### config.mk
export PLATFORM = ihp-sg13g2
export DESIGN_NAME = ser_param_serializer_flat
export DESIGN_NICKNAME = d
export VERILOG_FILES = /design/src/rtl/ser_param_serializer_pkg.sv /design/src/rtl/ser_param_serializer_if.sv /design/src/rtl/ser_param_serializer_prefetch_buf.sv /design/src/rtl/ser_param_serializer.sv /design/src/flat_wrapper.sv
export SDC_FILE = /design/constraint.sdc
export NUM_CORES = 1
export LEC_CHECK = 0
export BUFFER_PORTS_ARGS = -buffer_cell sg13g2_buf_4
export CAP_MARGIN = 5
export CORE_ASPECT_RATIO = 1.5
export CORE_MARGIN = 22
export CORE_UTILIZATION = 40
export CTS_CLUSTER_SIZE = 8
export DETAILED_ROUTE_END_ITERATION = 10
export PLACE_DENSITY = 0.7
export SLEW_MARGIN = 25
export SYNTH_ARGS = -nofsm -noshare
export SYNTH_HDL_FRONTEND = slang
export SYNTH_SLANG_ARGS = --single-unit
### constraint.sdc
create_clock -name clk_i -period 1.5 [get_ports clk_i]
set_input_delay 0.15 -clock clk_i [delete_from_list [all_inputs] [get_ports clk_i]]
set_output_delay 0.15 -clock clk_i [all_outputs]
set_load 0.01 [all_outputs]
### src/rtl/ser_param_serializer_pkg.sv
// Shared types and sizing helpers for the parametrised serializer.
// Optional prefetch slot is selected by defining SER_PREFETCH_EN.
package ser_pkg;

   typedef enum logic {
      IDLE  = 1'b0,
      SHIFT = 1'b1
   } ser_state_e;

   // Width of the bit-count field carried with each word.
   function automatic int unsigned ser_mod_w(input int unsigned data_w);
      return $clog2(data_w);
   endfunction

   // One extra bit so a full-width burst length is representable.
   function automatic int unsigned ser_cnt_w(input int unsigned data_w);
      return $clog2(data_w) + 1;
   endfunction

   // Burst length: a count of zero stands for a full word.
   function automatic int unsigned ser_len(input int unsigned mod, input int unsigned data_w);
      return (mod == 0) ? data_w : mod;
   endfunction

endpackage

### src/rtl/ser_param_serializer_if.sv
// Word-side valid/ready handshake of the serializer.
// Used unchanged whether or not SER_PREFETCH_EN is defined.
interface ser_param_serializer_if #(
   parameter int unsigned DATA_W = 16
);
   import ser_pkg::*;

   localparam int unsigned MOD_W = ser_mod_w(DATA_W);

   logic [DATA_W-1:0] data_i;
   logic [MOD_W-1:0]  data_mod_i;
   logic              data_val_i;
   logic              ready_o;

   modport master (output data_i, output data_mod_i, output data_val_i, input ready_o);
   modport slave  (input data_i, input data_mod_i, input data_val_i, output ready_o);

endinterface

### src/rtl/ser_param_serializer_prefetch_buf.sv
// One-entry holding register for {word, length} between the producer and the shifter.
// Only compiled when SER_PREFETCH_EN is defined; the default build has no slot.
`ifdef SER_PREFETCH_EN
module ser_prefetch_buf #(
   parameter int unsigned DATA_W = 16,
   parameter int unsigned CNT_W  = 5
) (
   input  logic              clk_i,
   input  logic              arst_n_i,
   input  logic              in_valid,
   output logic              in_ready,
   input  logic [DATA_W-1:0] in_data,
   input  logic [CNT_W-1:0]  in_len,
   output logic              out_valid,
   input  logic              out_ready,
   output logic [DATA_W-1:0] out_data,
   output logic [CNT_W-1:0]  out_len
);

   logic              full_q;
   logic [DATA_W-1:0] data_q;
   logic [CNT_W-1:0]  len_q;

   assign in_ready  = !full_q;
   assign out_valid = full_q;
   assign out_data  = data_q;
   assign out_len   = len_q;

   // Fill on an accepted push, empty when the shifter takes the word.
   always_ff @(posedge clk_i or negedge arst_n_i) begin
      if (!arst_n_i) begin
         full_q <= 1'b0;
         data_q <= '0;
         len_q  <= '0;
      end else begin
         if (out_ready && full_q) begin
            full_q <= 1'b0;
         end
         if (in_valid && !full_q) begin
            full_q <= 1'b1;
            data_q <= in_data;
            len_q  <= in_len;
         end
      end
   end

endmodule
`endif

### src/rtl/ser_param_serializer.sv
// Parallel-to-serial converter: sends the selected bits of each accepted word,
// one per clock, MSB-first or LSB-first. Define SER_PREFETCH_EN for a one-word
// prefetch slot giving back-to-back bursts; otherwise one idle cycle separates bursts.
module ser_param_serializer
   import ser_pkg::*;
#(
   parameter int unsigned DATA_W    = 16,
   parameter int unsigned MIN_LEN   = 3,
   parameter bit          MSB_FIRST = 1'b1
) (
   input  logic                   clk_i,
   input  logic                   arst_n_i,
   ser_param_serializer_if.slave  in_if,
   output logic                   ser_data_o,
   output logic                   ser_data_val_o,
   output logic                   busy_o,
   output logic                   drop_o
);

   localparam int unsigned CNT_W = ser_cnt_w(DATA_W);

   ser_state_e        state_q, state_d;
   logic [CNT_W-1:0]  cnt_q, cnt_d;
   logic [CNT_W-1:0]  len_q, len_d;
   logic [DATA_W-1:0] shreg_q, shreg_d;
   logic              bit_d, val_d, busy_d, drop_d;

   int unsigned       in_len;
   logic              in_legal, accept, last, shifter_free, advance, load;
   logic [DATA_W-1:0] load_data;
   logic [CNT_W-1:0]  load_len;
   logic              slot_full_d;

   assign in_len       = ser_len(32'(in_if.data_mod_i), DATA_W);
   assign in_legal     = (in_len >= MIN_LEN);
   assign accept       = in_if.data_val_i && in_if.ready_o;
   assign last         = (state_q == SHIFT) && (cnt_q == len_q - CNT_W'(1));
   assign shifter_free = (state_q == IDLE) || last;
   assign advance      = (state_q == SHIFT) && !last;

`ifdef SER_PREFETCH_EN
   logic              slot_valid, slot_ready, slot_push, load_slot, load_in;
   logic [DATA_W-1:0] slot_data;
   logic [CNT_W-1:0]  slot_len;

   // A waiting word always wins over a new one; a new word bypasses the slot
   // whenever the shifter is free this cycle, otherwise it parks in the slot.
   assign load_slot   = shifter_free && slot_valid;
   assign load_in     = shifter_free && !slot_valid && accept && in_legal;
   assign slot_push   = accept && in_legal && !load_in;
   assign load        = load_in || load_slot;
   assign load_data   = load_slot ? slot_data : in_if.data_i;
   assign load_len    = load_slot ? slot_len : CNT_W'(in_len);
   assign slot_full_d = (slot_valid && !load_slot) || slot_push;
   assign in_if.ready_o = slot_ready;

   ser_prefetch_buf #(
      .DATA_W (DATA_W),
      .CNT_W  (CNT_W)
   ) u_slot (
      .clk_i     (clk_i),
      .arst_n_i  (arst_n_i),
      .in_valid  (slot_push),
      .in_ready  (slot_ready),
      .in_data   (in_if.data_i),
      .in_len    (CNT_W'(in_len)),
      .out_valid (slot_valid),
      .out_ready (load_slot),
      .out_data  (slot_data),
      .out_len   (slot_len)
   );
`else
   assign load          = accept && in_legal;
   assign load_data     = in_if.data_i;
   assign load_len      = CNT_W'(in_len);
   assign slot_full_d   = 1'b0;
   assign in_if.ready_o = !ser_data_val_o;
`endif

   // State register.
   always_ff @(posedge clk_i or negedge arst_n_i) begin
      if (!arst_n_i) begin
         state_q <= IDLE;
      end else begin
         state_q <= state_d;
      end
   end

   // Next state: start on a load, leave SHIFT after the last bit unless chaining.
   always_comb begin
      state_d = state_q;
      case (state_q)
         IDLE:    if (load) state_d = SHIFT;
         SHIFT:   if (last && !load) state_d = IDLE;
         default: state_d = IDLE;
      endcase
   end

   // Output/datapath next values: the first bit is presented straight from the
   // loaded word so it appears one cycle after the transfer.
   always_comb begin
      cnt_d   = '0;
      len_d   = len_q;
      shreg_d = shreg_q;
      bit_d   = 1'b0;
      val_d   = 1'b0;
      if (load) begin
         len_d = load_len;
         val_d = 1'b1;
         if (MSB_FIRST) begin
            bit_d   = load_data[DATA_W-1];
            shreg_d = load_data << 1;
         end else begin
            bit_d   = load_data[0];
            shreg_d = load_data >> 1;
         end
      end else if (advance) begin
         cnt_d = cnt_q + CNT_W'(1);
         val_d = 1'b1;
         if (MSB_FIRST) begin
            bit_d   = shreg_q[DATA_W-1];
            shreg_d = shreg_q << 1;
         end else begin
            bit_d   = shreg_q[0];
            shreg_d = shreg_q >> 1;
         end
      end
      drop_d = accept && !in_legal;
      busy_d = (state_d == SHIFT) || slot_full_d;
   end

   // Registered datapath and outputs.
   always_ff @(posedge clk_i or negedge arst_n_i) begin
      if (!arst_n_i) begin
         cnt_q          <= '0;
         len_q          <= '0;
         shreg_q        <= '0;
         ser_data_o     <= 1'b0;
         ser_data_val_o <= 1'b0;
         busy_o         <= 1'b0;
         drop_o         <= 1'b0;
      end else begin
         cnt_q          <= cnt_d;
         len_q          <= len_d;
         shreg_q        <= shreg_d;
         ser_data_o     <= bit_d;
         ser_data_val_o <= val_d;
         busy_o         <= busy_d;
         drop_o         <= drop_d;
      end
   end

endmodule

### src/flat_wrapper.sv
// flat-port wrapper written by rule: the top's interface ports become plain ports
module ser_param_serializer_flat import ser_pkg::*;
#(
   parameter int unsigned DATA_W    = 16,
   parameter int unsigned MIN_LEN   = 3,
   parameter bit          MSB_FIRST = 1'b1
)
  (clk_i, arst_n_i, ser_data_o, ser_data_val_o, busy_o, drop_o, in_if_data_i, in_if_data_mod_i, in_if_data_val_i, in_if_ready_o);
  ser_param_serializer_if #(.DATA_W(DATA_W)) in_if_i ();
  input  logic clk_i;
  input  logic arst_n_i;
  output logic ser_data_o;
  output logic ser_data_val_o;
  output logic busy_o;
  output logic drop_o;
  input wire logic [$bits(in_if_i.data_i)-1:0] in_if_data_i;
  input wire logic [$bits(in_if_i.data_mod_i)-1:0] in_if_data_mod_i;
  input wire logic [$bits(in_if_i.data_val_i)-1:0] in_if_data_val_i;
  output wire logic [$bits(in_if_i.ready_o)-1:0] in_if_ready_o;
  assign in_if_i.data_i = in_if_data_i;
  assign in_if_i.data_mod_i = in_if_data_mod_i;
  assign in_if_i.data_val_i = in_if_data_val_i;
  assign in_if_ready_o = in_if_i.ready_o;
  ser_param_serializer #(.DATA_W(DATA_W), .MIN_LEN(MIN_LEN), .MSB_FIRST(MSB_FIRST)) u_core (.clk_i(clk_i), .arst_n_i(arst_n_i), .in_if(in_if_i), .ser_data_o(ser_data_o), .ser_data_val_o(ser_data_val_o), .busy_o(busy_o), .drop_o(drop_o));
endmodule
After elaboration in Yosys (flattened, before gate mapping)
Cells that the tools add are included.

word-level totals
  output and inout port bits = 5
  memory bits (writable) = 0
  logic and storage cells = 36
  bits in latches = 0
  memories = 0
  bits in read-only memories = 0
  bits in registers = 30
  bits of input ports = 23

operators by class
  order comparisons = 1
  bitwise operators = 1
  equality and inequality tests = 1
  shifts and indexed selects = 0
  mux-type cells = 12
  add/subtract/negate cells = 2
  reductions and logical operators = 12
  div/mod/pow operators = 0
  multiply operators = 0

operators by type and width
  cell                   count
  $ge A32 B2 Y1 const B  1
  $mux W16               2
  $mux W5                3
  $logic_and A1 B1 Y1    6
  $mux W1                6
  $add A5 B1 Y5 const B  1
  $eq A5 B5 Y1           1
  $sub A5 B1 Y5 const B  1
  $logic_not A1 Y1       4
  $logic_not A4 Y1       1
  $pmux W1 S2            1
  $reduce_bool A2 Y1     1
  $not A1 Y1             1

Depth between registers and ports, before layout
Gate-level depths: netlist of the first run.

  word-level depth = 8
  mapped depth = 7
  gate-level depth less buffers = 5

Least setup slack after synthesis of the first run
Ideal clock, no wire load.

  path kind = register to register
  start point = reg u_core.len_q[1]
  end point = reg u_core.shreg_q[13]
  buffers on the path = 2
  period minus slack after synthesis = 1.117 ns
  stages on the path, launching flop included = 8
  required time = 1.368 ns
  arrival = 0.985 ns
  path slack = 0.383 ns
  library setup time = 0.132 ns
  path through = dfrbpq_1 -> nor3_2 -> mux2_1 -> a221oi_1 -> buf_2 -> buf_8 -> nand3b_1 -> nand4_1

on the way
  longest elaborated chain between the ends = 6

ends and longest elaborated chain
  item                          line                         RTL
  start, declared               ser_param_serializer.sv:24   logic [CNT_W-1:0] len_q, len_d;
  start signal, assigned        ser_param_serializer.sv:144  len_q <= len_d;
  $sub A5 B1 Y5                 ser_param_serializer.sv:37   assign last = (state_q == SHIFT) && (cnt_q == len_q - CNT_W'(1));
  $eq A5 B5 Y1                  ser_param_serializer.sv:37
  $logic_and A1 B1 Y1           ser_param_serializer.sv:37
  $logic_not A1 Y1              ser_param_serializer.sv:39   assign advance = (state_q == SHIFT) && !last;
  $logic_and A1 B1 Y1           ser_param_serializer.sv:39
  $reduce_bool A2 Y1 (no line)  -
  end signal, assigned          ser_param_serializer.sv:145  shreg_q <= shreg_d;
  end, declared                 ser_param_serializer.sv:25   logic [DATA_W-1:0] shreg_q, shreg_d;

No other way between the ends.
A chain may end at the register's enable or synchronous reset.

Final worst setup path of the first run
  start point = reg u_core.len_q[1]
  end point = reg u_core.shreg_q[10]

Same word-level chain as after synthesis.

==> reports/metrics.cfg, run 1 <==
[timing]
maxSlewViolCount=0
fmax_mhz=724
period_share=0.921
rsz0062_at_grt=false
finalHoldViolations=0
drv_fanout=0
setup_tns_ns=0
skew_ns=0.00447
period_needed_ns=1.38
slew_headroom=0.841
holdWs_ns=0.118
tightestPinTransition_ns=0.400
setup_viol=0

[worst_setup_path]
critical_path_class=reg -> reg
worstPathMaxFanout=8
crit_required_ns=1.58
worst-path-buf-inv=1
path_cells=nor3_2 -> mux2_1 -> a22oi_1 -> buf_8 -> nand3_1 -> nand4_1
crit_slowest_cell=a22oi_1
slowest_delay_ns=0.33
crit_arrival_ns=1.46
end_kind=flop
crit_family=compound AO/OA/AOI/OAI gates
startpoint_type=flop

[clocking]
clkTransAtPathRegs_ns=0.05
clkLatencyLatePin_ns=0.19
clock-sinks=28
h-tree-depth=2
cts_tree=done
cts_resized=0
clock-root-buffer=buf_4
cts_buffers=5
clockBufferDepth=2

[outcome]
status=complete, no violations

[power]
ir_drop_mv=17.5
power.density_cell_area_nw_per_um2=966
seqPwrFrac=0.477
p_sw_mw=1.03
p_sw_frac=0.306
pwr-share-comb=0.441
p_leak_nw=241
p_total_mw=3.37
power.share.clock=0.081
cellInternalPower_mw=2.34

[synth]
synthDominantCellAreaShare=0.466
yosys.area.top_type=dfrbpq_1
syn_area_um2=2950
yosysWarnings=1
yosysMostFrequentCell=nand3_1
ys_top_cells_by_area=dfrbpq_1, nand3_1, nand3b_1
synth_nets=208
synthFlopType=dfrbpq_1
synth-seq-area-share=0.466
yosys.cell_types.count=26
avgSynthCellArea_um2=15.9
ys_ff_latch=28
yosys-top-cells-count=nand3_1, dfrbpq_1, nand2_1
synthCells=185

[placement]
globalplace.congestion=0.478
place.detailed.hpwl_um=4250
io_buffers=27

[global_route]
track_usage=0.0469
grt_pass1_vias=1439
grt_overflow_total=0
antenna_found_initial=0
grt_max_degree=9
grt_pass1_wl_um=8650

[route]
totalWireLength_um=5480
routed-wl-metal4_um=32
via_count=1404
drt-pass1-iter-count=4
dr.max_layer_used=Metal4
wire_per_inst_um=24.0
dr_wl_metal3_um=2320
postRouteAntennaNets=0
drt-metal2-wl_um=3130
drt_iter0_markers=86
drc=0
viasPerCell=6.16

[final_layout]
antennaDiodeCount=0
drive_above_1_share=0.180
fin_nets=253
synthToLayoutAreaGrowth_pct=18.5

[die]
die_area_um2=17000
coreArea_um2=7100
tap_cells=0
initial_core_util=0.415
die-width_um=114
io_pins=28
die_y_um=149
num_rows=27

[flow_run]
drv_cap=0

[worst_hold_path]
min_path_type=in -> reg

==> path summary, 6_finish.rpt <==
path                                     from                 end  slack, ns  cells after the start
setup / recovery              u_core.len_q[1]  u_core.shreg_q[10]       0.12                      6
hold / removal                in_if_data_i[0]   u_core.shreg_q[1]       0.12                      3
setup reg to reg              u_core.len_q[1]  u_core.shreg_q[10]       0.12                      6
hold reg to reg            u_core.shreg_q[15]   u_core.ser_data_o       0.32                      2
max in group asynchronous            arst_n_i     u_core.len_q[3]       0.96                      3
min in group asynchronous            arst_n_i  u_core.shreg_q[10]       0.16                      1
==> worst register-to-register path: stages, from the launching register on <==
cell and delay [ns]:
dfrbpq_1 0.23, nor3_2 0.15, mux2_1 0.20, a22oi_1 0.33, buf_8 0.18, nand3_1 0.09, nand4_1 0.07
==> cell usage in the layout, fill, tap and decap left out, types with 5 or more instances in the layout <==
cell,Yosys,final
nand3_1,29,29
buf_2,5,5
buf_1,8,19
inv_1,5,5
dfrbpq_1,28,28
nand4_1,14,14
nand2_1,18,18
buf_4,0,32
nand3b_1,15,15
mux2_1,5,5
xnor2_1,6,6
nor2b_1,17,17
nor2_1,9,9
==> power by group through the flow <==
stage	Clock (mW)	Combinational, mW	Sequential (mW)
floorplan	0	1.17	1.57
global placement	0	1.43	1.61
detailed placement	0	1.44	1.62
CTS	0.281	1.45	1.61
global route	0.303	1.62	1.64
finish	0.274	1.49	1.61
==> through the flow <==
stage / utilization / std cells / setup slack [ns] / cell area, um2
2_1_floorplan: - / 185 / 0.383 / 2950
3_3_place_gp: 0.478 / 220 / 0.144 / 3390
6_report: 0.491 / 228 / 0.119 / 3490
4_1_cts: 0.488 / 225 / 0.0951 / 3470
3_5_place_dp: 0.478 / 220 / 0.105 / 3390
5_1_grt: 0.491 / 228 / 0.0457 / 3490
==> area by class of cell <==
| cell class | instances | area, um2 |
|---|---|---|
| Clock buffer | 5 | 72.6 |
| Fill cell | 441 | 3610 |
| Inverter | 5 | 27.2 |
| Multi-Input combinational cell | 138 | 1420 |
| Sequential cell | 28 | 1370 |
| Timing Repair Buffer | 52 | 599 |
==> timing repair <==
action                                  in CTS  in global routing
setup buffers                                0                  3
hold endpoints to repair                     0                  0
hold buffers                                 0                  0
endpoints found under the setup margin       0                  8
==> state kept, by name (all words and copies together), names as in the netlist <==
register	cells
u_core.len_q	5
u_core.ser_data_o	1
u_core.drop_o	1
u_core.busy_o	1
u_core.cnt_q	5
u_core.shreg_q	15
==> routing by layer <==
metal / vias to the layer above / GRT usage
Metal1: 753 / -
Metal2: 641 / 0.124
Metal3: 10 / 0.0701
Metal4: 0 / 0
Metal5: - / 0
==> kinds of logic (layout without fill, tap and decap cells) <==
family	after synthesis	count (layout)	synth area share
AO/OA/AOI/OAI	11	11	0.0406
XOR/XNOR	9	9	0.0443
buffers and inverters	19	62	0.0523
flip-flops	28	28	0.466
multiplexers	5	5	0.0308
AND/OR/NAND/NOR	113	113	0.366
Note: power is estimated with default switching activity, not from simulation.
==> inputs of run 2 (changes only) <==
==> constraint.sdc (replaced) <==
create_clock -name clk_i -period 1.5 [get_ports clk_i]
set_input_delay 0.075 -clock clk_i [delete_from_list [all_inputs] [get_ports clk_i]]
set_output_delay 0.075 -clock clk_i [all_outputs]
set_load 0.01 [all_outputs]
==> run 2 against run 1 <==
Hold slack got worse by 0.082 ns; clock skew decreased by 0.00053 ns; count of clock-buffer cells in the layout unchanged; core utilization decreased by 0.18 points; critical endpoint is now u_core.shreg_q[15]; total power decreased by 0.42%; first-iteration DRC count decreased by 45%; highest routed layer unchanged; critical path type unchanged; clock power about the same; sequential power about the same.
==> reports/metrics.cfg, run 2 (synthesis gave the netlist of run 1 again) <==
[route]
viasPerCell=6.30  ; was 6.16
wire_per_inst_um=24.2  ; was 24.0 um
drt-pass1-iter-count=4  ; unchanged
postRouteAntennaNets=0  ; unchanged
drt_iter0_markers=47  ; was 86
via_count=1423  ; was 1404
totalWireLength_um=5480  ; unchanged
drc=0  ; unchanged

[die]
die_area_um2=17000  ; unchanged
io_pins=28  ; unchanged
num_rows=27  ; unchanged
tap_cells=0  ; unchanged
die_y_um=149  ; unchanged
initial_core_util=0.415  ; unchanged
die-width_um=114  ; unchanged
coreArea_um2=7100  ; unchanged

[timing]
setup_tns_ns=0  ; unchanged
period_share=0.904  ; was 0.921
finalHoldViolations=0  ; unchanged
setup_slack_ns=0.144  ; was 0.119 ns
setup_viol=0  ; unchanged
drv_fanout=0  ; unchanged
maxSlewViolCount=0  ; unchanged
slew_headroom=0.842  ; was 0.841
period_needed_ns=1.36  ; was 1.38 ns
skew_ns=0.00393  ; was 0.00447 ns
rsz0062_at_grt=false  ; unchanged
tightestPinTransition_ns=0.396  ; was 0.400 ns
fmax_mhz=738  ; was 724 MHz

[clocking]
clkTransAtPathRegs_ns=0.05  ; about the same
clockBufferDepth=2  ; unchanged
clkLatencyLatePin_ns=0.19  ; about the same
cts_tree=done  ; unchanged
cts.hold.buffers_added=0  ; unchanged
clock-sinks=28  ; unchanged
cts_buffers=5  ; unchanged
h-tree-depth=2  ; unchanged
cts_setup_buffers=0  ; unchanged
clock-root-buffer=buf_4  ; unchanged
cts_resized=0  ; unchanged

[worst_setup_path]
crit_slowest_cell=a22oi_1  ; unchanged
end_kind=flop  ; unchanged
worst-path-buf-inv=1  ; unchanged
slowest_delay_ns=0.33  ; about the same
crit_required_ns=1.57  ; was 1.58 ns
path_cells=nor3_2 -> mux2_1 -> a22oi_1 -> buf_8 -> nand3_1 -> nand4_1  ; unchanged
crit_family=compound AO/OA/AOI/OAI gates  ; unchanged
startpoint_type=flop  ; unchanged
worstPathMaxFanout=8  ; unchanged
crit_arrival_ns=1.43  ; was 1.46 ns
critical_path_class=reg -> reg  ; unchanged

[placement]
place.detailed.hpwl_um=4240  ; was 4250 um
io_buffers=27  ; unchanged
post-place-ws_ns=0.101  ; was 0.105 ns
globalplace.congestion=0.479  ; was 0.478

[global_route]
track_usage=0.0478  ; was 0.0469
grt_max_degree=9  ; unchanged
antenna_found_initial=0  ; unchanged
grt_overflow_total=0  ; unchanged
grt_pass1_wl_um=8850  ; was 8650 um
grt_pass1_vias=1531  ; was 1439

[final_layout]
regMostFlops=u_core.shreg_q  ; unchanged
fin_nets=251  ; was 253
top_regs=u_core.shreg_q: 15 flops, u_core.cnt_q: 5 flops, u_core.len_q: 5 flops  ; unchanged
drive_above_1_share=0.186  ; was 0.180
nFillCells=426  ; was 441
largest_reg_flops=15  ; unchanged
synthToLayoutAreaGrowth_pct=18.0  ; was 18.5%
final_cell_mix=buf_4, nand3_1, dfrbpq_1, nand2_1, nor2b_1  ; was buf_4, nand3_1, dfrbpq_1, buf_1, nand2_1
final_common_cell=buf_4  ; unchanged
antennaDiodeCount=0  ; unchanged

[power]
cellInternalPower_mw=2.33  ; was 2.34 mW
ir_drop_mv=11.6  ; was 17.5 mV
pwr-share-comb=0.440  ; was 0.441
p_sw_mw=1.03  ; about the same
p_leak_nw=244  ; was 241 nW
power.share.clock=0.081  ; about the same
power.density_cell_area_nw_per_um2=966  ; about the same
seqPwrFrac=0.479  ; was 0.477
p_sw_frac=0.305  ; was 0.306

[worst_hold_path]
min_path_type=in -> reg  ; unchanged

[flow_run]
drv_cap=0  ; unchanged

[outcome]
status=complete, no violations  ; unchanged

run 2: cell count changes in the layout (fill, tap and decap cells not counted), sizes merged:
cell	previous run	this run
buf	57	55
run 2: area by class of cell:
class | instances | area, um2 | area share
Timing Repair Buffer | 50 | 586 | 0.168
Inverter | 5 | 27.2 | 0.00782
Sequential cell | 28 | 1370 | 0.394
Clock buffer | 5 | 72.6 | 0.0209
Multi-Input combinational cell | 138 | 1420 | 0.408
run 2: path summary, 6_finish.rpt:
kind | cells after the start | slack [ns] | to | from
setup / recovery | 6 | 0.14 | u_core.shreg_q[15] | u_core.len_q[1]
hold / removal | 3 | 0.04 | u_core.shreg_q[1] | in_if_data_i[0]
setup reg to reg | 6 | 0.14 | u_core.shreg_q[15] | u_core.len_q[1]
hold reg to reg | 2 | 0.32 | u_core.ser_data_o | u_core.shreg_q[15]
max in group asynchronous | 3 | 1.03 | u_core.len_q[3] | arst_n_i
min in group asynchronous | 1 | 0.10 | u_core.shreg_q[12] | arst_n_i
run 2: per-layer routing:
| metal | routed length [um] | vias to the layer above | global-route usage |
|---|---|---|---|
| Metal5 | 0 | - | 0 |
| Metal4 | 115 | 0 | 0 |
| Metal3 | 2400 | 21 | 0.0793 |
| Metal2 | 2970 | 650 | 0.116 |
| Metal1 | - | 752 | - |
run 2: power by group through the flow:
stage	Sequential, mW	Combinational (mW)	Clock (mW)
after detailed placement	1.62	1.44	0
after global routing	1.63	1.63	0.306
after CTS	1.61	1.45	0.282
after global placement	1.61	1.42	0
after floorplan	1.57	1.17	0
final	1.61	1.48	0.273
run 2: stage by stage:
step           hold WS (ns)   util  cells  cell area, um2  total power [mW]
2_1_floorplan         0.171      -    185            2950              2.74
3_3_place_gp          0.242  0.477    219            3390              3.04
3_5_place_dp          0.242  0.477    219            3390              3.06
4_1_cts              0.0294  0.487    224            3460              3.34
5_1_grt              0.0286  0.490    226            3480              3.57
6_report             0.0367  0.490    226            3480              3.36
run 2: worst register-to-register path: stages (launching register included):
cell	delay, ns
dfrbpq_1	0.23
nor3_2	0.15
mux2_1	0.20
a22oi_1	0.33
buf_8	0.18
nand3_1	0.08
nand4_1	0.06
==> inputs of run 3 (changes only) <==
HOLD_SLACK_MARGIN = 0.1   (was default)
==> run 3 against run 2 <==
Cell count up 8.4%; first-iteration DRC count is 21% higher; fmax down 0.44%; hold slack better by 0.069 ns; sequential power about the same; sequential cell count did not move; core utilization rose by 4.4 points; register-to-register slack hardly changed; count of clock-buffer cells in the layout unchanged; critical endpoint unchanged; highest routed layer unchanged.
==> reports/metrics.cfg, run 3 (synthesis gave the netlist of run 1 again) <==
[die]
die_area_um2=17000  ; unchanged
num_rows=27  ; unchanged
tap_cells=0  ; unchanged
initial_core_util=0.415  ; unchanged
die-width_um=114  ; unchanged
die_y_um=149  ; unchanged
coreArea_um2=7100  ; unchanged
io_pins=28  ; unchanged

[placement]
io_buffers=27  ; unchanged
globalplace.congestion=0.479  ; unchanged
placed_cell_area_um2=3390  ; unchanged
post-place-ws_ns=0.101  ; unchanged
dp_cells=219  ; unchanged
place.detailed.hpwl_um=4240  ; unchanged

[timing]
period_needed_ns=1.36  ; about the same
maxSlewViolCount=0  ; unchanged
period_share=0.908  ; was 0.904
skew_ns=0.00472  ; was 0.00393 ns
setup_viol=0  ; unchanged
fmax_mhz=734  ; was 738 MHz
setup_tns_ns=0  ; unchanged
rsz0062_at_grt=false  ; unchanged
drv_fanout=0  ; unchanged
slew_headroom=0.840  ; was 0.842
setup_slack_ns=0.138  ; was 0.144 ns
tightestPinTransition_ns=0.400  ; was 0.396 ns
holdWs_ns=0.106  ; was 0.0367 ns
finalHoldViolations=0  ; unchanged

[clocking]
clkTransAtPathRegs_ns=0.05  ; about the same
clkLatencyLatePin_ns=0.20  ; was 0.19 ns
cts_tree=done  ; unchanged
cts_buffers=5  ; unchanged
h-tree-depth=2  ; unchanged
clockBufferDepth=2  ; unchanged
clock-root-buffer=buf_4  ; unchanged
clock-sinks=28  ; unchanged

[worst_setup_path]
crit_family=compound AO/OA/AOI/OAI gates  ; unchanged
critical_path_class=reg -> reg  ; unchanged
end_kind=flop  ; unchanged
crit_arrival_ns=1.44  ; was 1.43 ns
worstPathMaxFanout=8  ; unchanged
r2r_cells=6  ; unchanged
slowest_delay_ns=0.33  ; about the same
cp.depth=6  ; unchanged
crit_required_ns=1.58  ; was 1.57 ns
worst-path-buf-inv=1  ; unchanged
startpoint_type=flop  ; unchanged
path_cells=nor3_2 -> mux2_1 -> a22oi_1 -> buf_8 -> nand3_1 -> nand4_1  ; unchanged
rrSetupSlack_ns=0.14  ; about the same
crit_slowest_cell=a22oi_1  ; unchanged

[power]
power.density_cell_area_nw_per_um2=894  ; was 966 nW/um2
p_leak_nw=230  ; was 244 nW
ir_drop_mv=12.7  ; was 11.6 mV

[final_layout]
synthToLayoutAreaGrowth_pct=28.6  ; was 18.0%
top_regs=u_core.shreg_q: 15 flops, u_core.cnt_q: 5 flops, u_core.len_q: 5 flops  ; unchanged
antennaDiodeCount=0  ; unchanged
drive_above_1_share=0.171  ; was 0.186
final_cell_mix=buf_4, nand3_1, dfrbpq_1, dlygate4sd3_1, nand2_1  ; was buf_4, nand3_1, dfrbpq_1, nand2_1, nor2b_1
final_cells=245  ; was 226
largest_reg_flops=15  ; unchanged
fin_nets=270  ; was 251
final_common_cell=buf_4  ; unchanged
design_area_um2=3790  ; was 3480 um2
regMostFlops=u_core.shreg_q  ; unchanged

[flow_run]
drv_cap=0  ; unchanged

[global_route]
grt_pass1_wl_um=9190  ; was 8850 um
grt_max_degree=9  ; unchanged
track_usage=0.0498  ; was 0.0478
antenna_found_initial=0  ; unchanged
grt_pass1_vias=1584  ; was 1531
grt_overflow_total=0  ; unchanged

[route]
viasPerCell=6.07  ; was 6.30
drt_iter0_markers=57  ; was 47
postRouteAntennaNets=0  ; unchanged
dr_wl_metal3_um=2420  ; was 2400 um
drc=0  ; unchanged
routed-wl-metal4_um=94  ; was 115 um
drt-pass1-iter-count=4  ; unchanged
dr.max_layer_used=Metal4  ; unchanged
drt-metal2-wl_um=3200  ; was 2970 um
via_count=1488  ; was 1423
totalWireLength_um=5710  ; was 5480 um
wire_per_inst_um=23.3  ; was 24.2 um

[outcome]
status=complete, no violations  ; unchanged

[worst_hold_path]
min_path_type=in -> reg  ; unchanged
min_path_cells=3  ; unchanged

## run 3: cell count changes in the layout (fill, tap and decap cells not counted)
| cell | previous run | this run |
|---|---|---|
| dlygate4sd3_1 | 0 | 19 |
## run 3: final cells by class
type,instances,area [um2]
Clock buffer,5,72.6
Fill cell,413,3310
Inverter,5,27.2
Multi-Input combinational cell,138,1420
Sequential cell,28,1370
Timing Repair Buffer,69,896
## run 3: worst paths after layout
kind                                    start                  to
min                           in_if_data_i[4]   u_core.shreg_q[5]
min reg2reg                u_core.shreg_q[15]   u_core.ser_data_o
max reg2reg                   u_core.len_q[1]  u_core.shreg_q[15]
min in group asynchronous            arst_n_i  u_core.shreg_q[12]
max                           u_core.len_q[1]  u_core.shreg_q[15]
max in group asynchronous            arst_n_i     u_core.len_q[2]
## run 3: what timing repair did
action                                 4_1_cts  5_1_grt
hold buffers                                19        0
endpoints found under the hold margin       24        0
resized for setup                            0        0
setup endpoints to repair                    0        5
setup buffers                                0        2
## run 3: metrics by stage
step | util | total power [mW]
finish | 0.533 | 3.39
global route | 0.533 | 3.60
CTS | 0.531 | 3.37
detailed placement | 0.477 | 3.06
global placement | 0.477 | 3.04
floorplan | - | 2.74
## run 3: worst min-delay path: cells and delay by family
family                 cells  cell delay, ns
AND/OR/NAND/NOR            2            0.13
buffers and inverters      1            0.06
## run 3: where the power goes
part | total (mW) | internal [mW] | switching [mW]
clock | 0.277 | 0.123 | 0.154
combinational | 1.50 | 0.805 | 0.698
sequential | 1.61 | 1.43 | 0.176
total | 3.39 | 2.36 | 1.03
## run 3: per-layer routing
layer   GRT usage  vias up
Metal5          0        -
Metal4          0        0
Metal3     0.0804       25
Metal2      0.124      672
Metal1          -      791
